File: config.mk
export PLATFORM = asap7
export DESIGN_NAME = wb_arb2_timeout
export DESIGN_NICKNAME = d
export VERILOG_FILES = /design/src/rtl/wb_arb2_timeout.sv
export SDC_FILE = /design/constraint.sdc
export NUM_CORES = 1
export LEC_CHECK = 0
export BUFFER_PORTS_ARGS = -buffer_cell BUFx2_ASAP7_75t_R
export CAP_MARGIN = 15
export CORE_MARGIN = 1
export CORE_UTILIZATION = 42
export CORNER = BC
export DETAILED_ROUTE_END_ITERATION = 16
export PLACE_DENSITY = 0.94
export SLEW_MARGIN = 20
export SYNTH_ARGS = -nofsm -noshare
export SYNTH_HDL_FRONTEND = slang
export SYNTH_SLANG_ARGS = --single-unit
File: constraint.sdc
# times in ps, capacitances in fF
create_clock -name clk -period 260 [get_ports clk]
set_input_delay 52 -clock clk [delete_from_list [all_inputs] [get_ports clk]]
set_output_delay 52 -clock clk [all_outputs]
set_load 5 [all_outputs]
File: src/rtl/wb_arb2_timeout.sv
// Two-master (ibus/dbus) to one-slave Wishbone classic arbiter.
// Round-robin grant held for the whole CYC, plus a bus watchdog.
//
// Ports:
//   clk, rst_n            clock, async active-low reset
//   i_cyc/stb/we/adr      ibus request     -> i_ack, i_dat_r
//   d_cyc/stb/we/sel/adr  dbus request,
//   d_dat_w               dbus write data  -> d_ack, d_dat_r
//   m_cyc/stb/we/sel/adr  slave-side request
//   m_dat_w               slave-side write data
//   m_ack, m_dat_r        slave response
//   to_flag               sticky: a watchdog timeout has occurred
//   to_adr                m_adr captured at the latest timeout
module wb_arb2_timeout #(
  parameter int          TIMEOUT  = 255,
  parameter int          TO_W     = 8,
  parameter logic [31:0] ERR_DATA = 32'hDEAD_BEEF
) (
  input  logic        clk,
  input  logic        rst_n,
  input  logic        i_cyc,
  input  logic        i_stb,
  input  logic        i_we,
  input  logic [29:0] i_adr,
  output logic        i_ack,
  output logic [31:0] i_dat_r,
  input  logic        d_cyc,
  input  logic        d_stb,
  input  logic        d_we,
  input  logic [3:0]  d_sel,
  input  logic [29:0] d_adr,
  input  logic [31:0] d_dat_w,
  output logic        d_ack,
  output logic [31:0] d_dat_r,
  output logic        m_cyc,
  output logic        m_stb,
  output logic        m_we,
  output logic [3:0]  m_sel,
  output logic [29:0] m_adr,
  output logic [31:0] m_dat_w,
  input  logic        m_ack,
  input  logic [31:0] m_dat_r,
  output logic        to_flag,
  output logic [29:0] to_adr
);

  typedef enum logic [1:0] {
    IDLE = 2'd0,
    GI   = 2'd1,
    GD   = 2'd2
  } state_t;

  localparam logic [TO_W-1:0] TO_LIM = TO_W'(TIMEOUT);

  state_t          state, state_nx;
  logic            last, last_nx;
  logic [TO_W-1:0] cnt, cnt_nx;
  logic            req;
  logic            hit;
  logic            gnt;
  logic            rd_sel;
  logic [31:0]     rd_dat;

  always_ff @(posedge clk or negedge rst_n) begin
    if (!rst_n) begin
      state   <= IDLE;
      last    <= 1'b0;
      cnt     <= '0;
      to_flag <= 1'b0;
      to_adr  <= '0;
    end else begin
      state <= state_nx;
      last  <= last_nx;
      cnt   <= cnt_nx;
      if (hit) begin
        to_flag <= 1'b1;
        to_adr  <= m_adr;
      end
    end
  end

  // Slave-side mux. Outputs derive from the registered state,
  // so an async reset clears them immediately.
  always_comb begin
    m_cyc   = 1'b0;
    m_we    = 1'b0;
    m_sel   = 4'h0;
    m_adr   = '0;
    m_dat_w = '0;
    req     = 1'b0;
    unique case (state)
      GI: begin
        m_cyc = i_cyc;
        req   = i_cyc & i_stb;
        m_we  = i_we;
        m_sel = 4'hF;
        m_adr = i_adr;
      end
      GD: begin
        m_cyc   = d_cyc;
        req     = d_cyc & d_stb;
        m_we    = d_we;
        m_sel   = d_sel;
        m_adr   = d_adr;
        m_dat_w = d_dat_w;
      end
      default: ;
    endcase
    // A real ack in the expiry cycle takes precedence.
    hit   = req & ~m_ack & (cnt == TO_LIM);
    m_stb = req & ~hit;
  end

  assign gnt    = (state != IDLE);
  assign rd_dat = hit ? ERR_DATA : m_dat_r;
  assign rd_sel = (state == GD);

  assign i_ack   = gnt & ~rd_sel & (m_ack | hit);
  assign i_dat_r = (state == GI) ? rd_dat : '0;
  assign d_ack   = rd_sel & (m_ack | hit);
  assign d_dat_r = rd_sel ? rd_dat : '0;

  assign cnt_nx = (gnt & m_stb & ~m_ack) ? cnt + 1'b1 : '0;

  // last: 0 = ibus, 1 = dbus
  always_comb begin
    state_nx = state;
    last_nx  = last;
    unique case (state)
      IDLE: begin
        unique case (1'b1)
          (i_cyc & d_cyc): begin
            state_nx = last ? GI : GD;
            last_nx  = ~last;
          end
          (i_cyc & ~d_cyc): begin
            state_nx = GI;
            last_nx  = 1'b0;
          end
          (~i_cyc & d_cyc): begin
            state_nx = GD;
            last_nx  = 1'b1;
          end
          default: ;
        endcase
      end
      GI: if (!i_cyc) state_nx = IDLE;
      GD: if (!d_cyc) state_nx = IDLE;
      default: state_nx = IDLE;
    endcase
  end

endmodule

==> flow_summary.ini, run 1 <==
[yosys]
yosysSeqAreaShare = 0.323
netlist.top_cell.by_area = DFFASRHQNx1
yosysUniqueCellTypes = 25
syn_area_um2 = 49.3
ys_warn_count = 1
synth_top_area_frac = 0.323
synth_area_leaders = DFFASRHQNx1 32%, OA21x2 17%, AO31x2 14%
synthCells = 356
ys_seq_elements = 42
syn_avg_cell_area_um2 = 0.138

[sta]
setup_viol = 102
rsz0062_at_grt = yes
worst_slew_pin_slew_ps = 153
fin_ws_ps = -30.8
slew_headroom = 0.520
period_share = 1.12
drv_slew = 0
fmax_mhz = 3440
hold_viol_final = 0
skew_ps = 2.51
period_needed_ps = 291
whs_ps = 28.6

[drt]
route.m3.wl_um = 892
wl_m4_um = 289
vias_per_cell = 6.95
routedWlPerCell_um = 2.42
drtPass1Iterations = 4
m2_length_um = 552
wirelength_um = 1920
drcViolationCount = 0
ant_nets = 0
num_vias = 5515
drtIter0Drc = 84

[run_status]
status = finished, violations left
violations = negative setup slack

[power]
p_leak_nw = 56.1
powerDensity_nw_per_um2 = 12000
pwr-share-clk = 0.130
power_switching_mw = 0.475
combPwrFrac = 0.718
total_power_mw = 0.999
ir_drop_mv = 4.73
intPower_mw = 0.524
p_sw_frac = 0.476
seqPwrFrac = 0.152

[place]
dpl_cell_area_um2 = 74.4
dpl.hpwl_um = 1390
dp_slack_ps = -1.63
port-buffer-count = 302
gp_congestion = 0.641

[worst_hold_path]
holdCritStartpoint = i_cyc
hp-class = in -> reg
min_to = state[0]$_DFFE_PN0P_
hold_depth = 3

[final_layout]
nFillCells = 486
seqCellArea_um2 = 15.9
design_area_um2 = 83.2
syn2layout_area_growth_pct = 69.0
nNetsFinal = 853
drive_above_1_share = 0.726
antenna_cells = 0
multiInputGateArea_um2 = 29.2
final_core_util = 0.732

[clock_network]
root_buffer = BUFx4
htreeDepth = 2
clockBufferDepth = 2
hold_buffers = 0
path_clk_slew_ps = 17
cts_buffers = 5
insertion_delay_ps = 41
cts_tree = done
clkSinkCount = 42

[grt]
overflow = 0
track_usage = 0.135
grt_pass1_vias = 5340
grt_pass1_wl_um = 2830
grt_max_degree = 43

[critical_path]
r2r-end = to_adr[2]$_DFFE_PN0P_
end_kind = output port
worst-path-max-fanout = 29
path_class = reg -> out
cp-start-kind = flip-flop
required_ps = 208
arrival_ps = 239
timing.rr.start = cnt[2]$_DFF_PN0_
r2r_slack_ps = 25
ff2ff_path_depth = 6

[die]
start_util = 0.433
rows = 39
core_um2 = 114
die_y_um = 12.8
dieWidth_um = 12.8
die-area_um2 = 165
io_pins = 303

[job]
drv_cap = 0
## metal layers
metal / vias up / share of wire / GRT usage
M7: - / 0 / 0
M4: 206 / 0.15 / 0.0697
M2: 2800 / 0.29 / 0.260
M6: 0 / 0 / 0
M1: 1950 / - / -
M3: 559 / 0.46 / 0.262
M5: 0 / 0.096 / 0.0742
## stage by stage
step / TNS, ps / std cells
global placement: -5.63 / 759
finish: -2418 / 794
global route: -3019 / 794
CTS: -2104 / 791
detailed placement: -24.9 / 759
floorplan: 0 / 397
## sequential cells by signal, indices dropped and copies added (netlist names)
name     count
cnt          8
last         1
state        2
to_adr      30
to_flag      1
## layout make-up
class / instances / share of cell area
clock buffer: 7 / 0.00788
inverter: 37 / 0.0194
multi-input combinational: 236 / 0.351
sequential: 42 / 0.191
tap: 78 / 0.0273
tie: 42 / 0.0221
timing repair buffer: 352 / 0.381
## worst max-delay path by stage
stage | from | end | slack [ps] | cells after the start
detailed placement | d_cyc | i_dat_r[16] | -2 | 7
CTS | state[1]$_DFFE_PN0P_ | i_dat_r[22] | -27 | 7
floorplan | state[1]$_DFFE_PN0P_ | d_ack | 13 | 6
global route | state[0]$_DFFE_PN0P_ | m_adr[14] | -37 | 6
global placement | d_cyc | d_dat_r[21] | -0.6 | 7
finish | state[0]$_DFFE_PN0P_ | m_adr[14] | -31 | 6
## Yosys cell counts
cell type	number
OA21x2	82
NOR3x1	1
AO21x1	6
NAND3x1	1
NAND2x1	4
AOI21x1	1
AO22x1	31
OR5x1	1
BUFx6f	7
AO31x2	30
AND5x2	1
INVx1	37
OR3x1	3
OA211x2	1
AND2x2	10
OR2x2	3
AO32x1	1
BUFx3	4
AND3x1	55
TIEHIx1	1
DFFASRHQNx1	42
OAI21x1	1
BUFx2	30
NOR2x1	1
XOR2x2	2
## cells by family after synthesis
kind of cell    count (synthesis)  synth area share
xor+xnor                        2           0.00651
buf+inv                        78             0.105
other cells                     1          0.000888
compound gates                153             0.415
flops                          42             0.323
simple gates                   80             0.150
## power groups by stage
stage          Clock, mW  Sequential [mW]  Combinational [mW]
2_1_floorplan          0            0.155               0.412
3_3_place_gp           0            0.156               0.602
3_5_place_dp           0            0.156               0.608
4_1_cts            0.131            0.151               0.707
5_1_grt            0.138            0.152               0.735
6_report           0.130            0.152               0.718
## placed cells by master (no fill, tap or decap), types with 3 or more instances in the layout
master       synthesis  layout
TIEHIx1              1      42
DFFASRHQNx1         42      42
BUFx2               30     238
AND2x2              10       9
AND3x1              55      55
AO31x2              30      30
AO21x1               6       6
NAND2x1              4       4
AO22x1              31       5
OA21x2              82      82
BUFx3                4      45
INVx1               37      37
BUFx6f               7      68
AO22x2               0      26
OR3x1                3       3
OR2x2                3       3
BUFx4                0       5
## worst max-delay path, stage by stage (launching register included)
cell         delay (ps)
DFFASRHQNx1          50
BUFx3                19
BUFx3                19
AND2x2               23
BUFx10               21
AO22x2               30
BUFx2                20
## timing repair
| action | CTS | global route |
|---|---|---|
| setup buffers | 15 | 3 |
| gates resized for setup | 227 | 2 |
| gates cloned | 10 | 0 |
| pin swaps | 34 | 10 |
| setup endpoints to repair | 98 | 102 |
(Power assumes the default switching activity.)
==> inputs of run 2 (changes only) <==
--- a/config.mk
+++ b/config.mk
@@ -5,13 +5,13 @@
 export SDC_FILE = /design/constraint.sdc
 export NUM_CORES = 1
 export LEC_CHECK = 0
-export BUFFER_PORTS_ARGS = -buffer_cell BUFx2_ASAP7_75t_R
 export CAP_MARGIN = 15
 export CORE_MARGIN = 1
-export CORE_UTILIZATION = 42
+export CORE_UTILIZATION = 60
 export CORNER = BC
 export DETAILED_ROUTE_END_ITERATION = 16
-export PLACE_DENSITY = 0.94
+export DONT_BUFFER_PORTS = 1
+export PLACE_DENSITY = 0.9
 export SLEW_MARGIN = 20
 export SYNTH_ARGS = -nofsm -noshare
 export SYNTH_HDL_FRONTEND = slang
==> run 2 against run 1 <==
Effect of this change:
- the flow still finishes with violations (negative setup slack)
- critical path type unchanged
- clock skew grew 0.55 ps
- total power down 17%
- worst setup slack improved by 13 ps
- die area down 26%
- register-to-register slack worse by 9 ps
- cell count fell by 40%
- combinational power is 27% lower
- via count shrank 25%
- fmax is 4.5% higher
- sequential power barely moved
- critical path depth down 1
- worst hold slack got worse by 15 ps
==> flow_summary.ini, run 2 (synthesis results as in run 1) <==
[sta]
skew_ps = 3.05
worst_slew_pin_slew_ps = 141
setup_viol = 67
slew_headroom = 0.558
fin_ws_ps = -18.3
drv_slew = 0
fmax_mhz = 3590
hold_viol_final = 0
whs_ps = 13.9
period_share = 1.07
period_needed_ps = 278
rsz0062_at_grt = yes

[final_layout]
nFillCells = 363
largest_reg_flops = 30
nNetsFinal = 544
mostFrequentLayoutCell = OA21x2
most-common-layout-cells = 82 x OA21x2, 42 x DFFASRHQNx1, 42 x TIEHIx1
syn2layout_area_growth_pct = 18.4
design_area_um2 = 58.3
reg_top3 = to_adr: 30 flops, cnt: 8 flops, state: 2 flops
regMostFlops = to_adr
fin_cells = 473
drive_above_1_share = 0.580
antenna_cells = 0

[drt]
wirelength_um = 1560
drtIter0Drc = 102
drtPass1Iterations = 6
drcViolationCount = 0
num_vias = 4144
vias_per_cell = 8.76
ant_nets = 0
routedWlPerCell_um = 3.29

[clock_network]
clockBufferDepth = 2
cts_buffers = 5
path_clk_slew_ps = 26
htreeDepth = 2
root_buffer = BUFx2
insertion_delay_ps = 39
cts_tree = done
clkSinkCount = 42

[critical_path]
crit_start = state[1]$_DFFE_PN0P_
worst-path-max-fanout = 14
ff2ff_path_depth = 6
timing.rr.start = state[1]$_DFFE_PN0P_
path_class = reg -> out
cp-start-kind = flip-flop
required_ps = 208
end_kind = output port
arrival_ps = 226

[die]
core_um2 = 80.4
dieWidth_um = 11.1
io_pins = 303
die_y_um = 11.1
rows = 33
start_util = 0.613
die-area_um2 = 122

[worst_hold_path]
hp-class = in -> reg
holdCritStartpoint = i_cyc
hold_depth = 2

[power]
p_leak_nw = 35.7
powerDensity_nw_per_um2 = 14200
total_power_mw = 0.827
ir_drop_mv = 4.06

[grt]
track_usage = 0.140
overflow = 0
grt_max_degree = 46
grt_pass1_wl_um = 2140
grt_pass1_vias = 3743

[run_status]
violations = negative setup slack
status = finished, violations left

[place]
dp_slack_ps = 14.9
port-buffer-count = 0
dp.cells = 440
dpl.hpwl_um = 1120
dpl_cell_area_um2 = 51.3
gp_congestion = 0.628

[job]
drv_cap = 0
run 2: cell types whose count changed in the layout (fill, tap and decap cells not counted), sizes merged:
cell  change
BUF     -308
AND5      -1
run 2: layer usage:
layer,GRT usage,vias up,routed length (um)
M7,0,-,0
M6,0,0,0
M5,0.0792,0,156
M4,0.107,180,321
M3,0.251,552,665
M2,0.264,2084,413
M1,-,1328,-
run 2: power by group:
group | internal [mW] | switching [mW]
Clock | 0.0780 | 0.0761
Sequential | 0.144 | 0.00797
Combinational | 0.176 | 0.344
run 2: worst max-delay path: stages (launching register included):
cell	delay, ps
DFFASRHQNx1	58
AND2x2	23
AO32x2	31
AND5x2	26
BUFx6f	19
OA21x2	26
run 2: worst paths after layout:
check / endpoint / slack (ps)
worst max-delay path: d_dat_r[27] / -18
worst min-delay path: state[0]$_DFFE_PN0P_ / 14
worst max register to register: cnt[7]$_DFF_PN0_ / 16
worst min register to register: state[0]$_DFFE_PN0P_ / 46
max in group asynchronous: cnt[7]$_DFF_PN0_ / 194
min in group asynchronous: to_adr[29]$_DFFE_PN0P_ / 32
run 2: cell type report:
cell class / instances / area, um^2 / share of cell area
Multi-Input combinational cell: 235 / 30.9 / 0.530
Sequential cell: 42 / 15.9 / 0.273
Timing Repair Buffer: 44 / 5.26 / 0.0903
Tap cell: 66 / 1.92 / 0.0330
Tie cell: 42 / 1.84 / 0.0315
Inverter: 37 / 1.63 / 0.0280
Clock buffer: 7 / 0.831 / 0.0143
run 2: per-stage QoR:
step | utilization | setup TNS, ps
after CTS | 0.707 | -887
after detailed placement | 0.638 | 0
after global routing | 0.726 | -1498
after floorplan | - | 0
after global placement | 0.638 | 0
final | 0.726 | -1030
run 2: what timing repair did:
| action | in CTS | in global routing |
|---|---|---|
| gates resized for setup | 87 | 17 |
| endpoints found under the hold margin | 42 | 0 |
| setup buffers | 14 | 6 |
| pin swaps | 76 | 19 |
| endpoints found under the setup margin | 102 | 103 |
| gates cloned | 3 | 5 |
| hold buffers | 1 | 0 |
==> inputs of run 3 (changes only) <==
--- a/config.mk
+++ b/config.mk
@@ -7,11 +7,12 @@
 export LEC_CHECK = 0
 export CAP_MARGIN = 15
 export CORE_MARGIN = 1
-export CORE_UTILIZATION = 60
+export CORE_UTILIZATION = 30
 export CORNER = BC
 export DETAILED_ROUTE_END_ITERATION = 16
 export DONT_BUFFER_PORTS = 1
-export PLACE_DENSITY = 0.9
+export PLACE_DENSITY = 0.58
+export RECOVER_POWER = 50
 export SLEW_MARGIN = 20
 export SYNTH_ARGS = -nofsm -noshare
 export SYNTH_HDL_FRONTEND = slang
==> run 3 against run 2 <==
Effect of this change:
- the flow still finishes with violations (negative setup slack)
- clock-buffer cell count stayed put
- clock power increased by 20%
- fmax fell by 2.6%
- cell count rose by 3.6%
- combinational power fell by 9.2%
- worst setup slack worse by 7.5 ps
- first-iteration DRC count down 35%
- register-to-register slack improved by 14 ps
- via count decreased by 4.5%
- utilization is 38 points lower
- clock skew down 0.53 ps
- worst hold slack got worse by 3.3 ps
==> flow_summary.ini, run 3 (synthesis results as in run 1) <==
[drt]
drcViolationCount = 0
num_vias = 3956
wl_m4_um = 258
wirelength_um = 1470
vias_per_cell = 8.07
m2_length_um = 449
drtPass1Iterations = 3
routedWlPerCell_um = 2.99
drtIter0Drc = 66
route.m3.wl_um = 581
ant_nets = 0

[sta]
skew_ps = 2.52
hold_viol_final = 0
worst_slew_pin_slew_ps = 160
rsz0062_at_grt = yes
fmax_mhz = 3500
setup_viol = 67
whs_ps = 10.6
period_share = 1.10
slew_headroom = 0.501
tns_ps = -1455
fin_ws_ps = -25.8
period_needed_ps = 286
drv_slew = 0

[final_layout]
fin_cells = 490
mostFrequentLayoutCell = OA21x2
most-common-layout-cells = 82 x OA21x2, 42 x DFFASRHQNx1, 42 x TIEHIx1
largest_reg_flops = 30
antenna_cells = 0
nNetsFinal = 532
regMostFlops = to_adr
reg_top3 = to_adr: 30 flops, cnt: 8 flops, state: 2 flops
syn2layout_area_growth_pct = 12.8
drive_above_1_share = 0.548

[place]
dp.cells = 471
gp_congestion = 0.584
port-buffer-count = 0
dpl.hpwl_um = 1130

[die]
dieWidth_um = 14.8
die-area_um2 = 219
die_y_um = 14.8
rows = 47
start_util = 0.305
io_pins = 303
core_um2 = 162

[power]
powerDensity_nw_per_um2 = 14500
total_power_mw = 0.809
ir_drop_mv = 3.57
p_leak_nw = 31.8

[grt]
grt_pass1_vias = 3751
track_usage = 0.0734
grt_max_degree = 47
overflow = 0
grt_pass1_wl_um = 2010

[worst_hold_path]
min_to = state[0]$_DFFE_PN0P_
hold_depth = 2
holdCritStartpoint = i_cyc
hp-class = in -> reg

[critical_path]
crit_start = cnt[4]$_DFF_PN0_
r2r_slack_ps = 30
path_class = reg -> out
ff2ff_path_depth = 6
worst-path-max-fanout = 12
r2r-end = to_adr[8]$_DFFE_PN0P_
arrival_ps = 234
timing.rr.start = cnt[4]$_DFF_PN0_
required_ps = 208
end_kind = output port
cp-start-kind = flip-flop

[clock_network]
path_clk_slew_ps = 19
htreeDepth = 2
cts_tree = done
root_buffer = BUFx4
insertion_delay_ps = 43
clkSinkCount = 42
cts_buffers = 5
clockBufferDepth = 2

[run_status]
violations = negative setup slack
status = finished, violations left

[job]
drv_cap = 0
[run 3: cell types whose count changed in the layout (fill, tap and decap cells not counted), moves of 2 or more]
cell / delta
AND3x4: -16
AND3x2: +15
BUFx6f: -7
BUFx3: -5
AO21x1: +4
AO21x2: -4
BUFx2: -4
BUFx4: +4
BUFx12f: -2
BUFx4f: +2
[run 3: worst max-delay path by stage]
| stage | slack [ps] | cells past startpoint | endpoint |
|---|---|---|---|
| after floorplan | 13 | 6 | d_ack |
| after global placement | 11 | 5 | d_dat_r[10] |
| after detailed placement | 9 | 5 | d_dat_r[27] |
| after CTS | -25 | 5 | d_dat_r[10] |
| after global routing | -34 | 5 | d_dat_r[10] |
| final | -26 | 5 | d_dat_r[10] |
[run 3: per-stage QoR]
step	util	instance area (um^2)	worst slack, ps
6_report	0.344	55.6	-25.8
5_1_grt	0.344	55.6	-33.8
4_1_cts	0.339	54.8	-24.9
3_5_place_dp	0.324	52.4	8.81
3_3_place_gp	0.324	52.4	10.6
2_1_floorplan	-	51.1	12.7
[run 3: worst max-delay path, cell delays in order (launching register included)]
cell,delay [ps]
DFFASRHQNx1,48
OR5x2,41
NOR2x1,12
AND5x2,40
BUFx6f,20
OA21x2,25
[run 3: cell type report]
type / count / area (um^2)
clock buffers: 7 / 0.977
clock inverters: 1 / 0.0729
fillers: 747 / 106
inverters: 37 / 1.62
multi-input cells: 235 / 28.9
flip-flops and latches: 42 / 15.9
well taps: 94 / 2.74
tie cells: 42 / 1.84
repair buffers: 32 / 3.48
[run 3: timing repair]
item	in CTS	in global routing
hold endpoints to repair	42	0
pin swaps	15	8
cloned	2	1
endpoints found under the setup margin	82	102
setup buffers	6	1
gates resized for setup	34	28
hold buffers	1	0
[run 3: where the power goes]
group	total [mW]	switching (mW)	internal (mW)	leakage, nW
Clock	0.185	0.0847	0.0999	0.886
Combinational	0.473	0.331	0.143	26.7
Sequential	0.151	0.00654	0.144	4.21
[run 3: metal layers]
layer / vias up / GRT usage / share of wire
M6: 0 / 0 / 0
M7: - / 0 / 0
M4: 205 / 0.0560 / 0.18
M3: 460 / 0.123 / 0.40
M1: 1307 / - / -
M2: 1984 / 0.142 / 0.31
M5: 0 / 0.0457 / 0.12
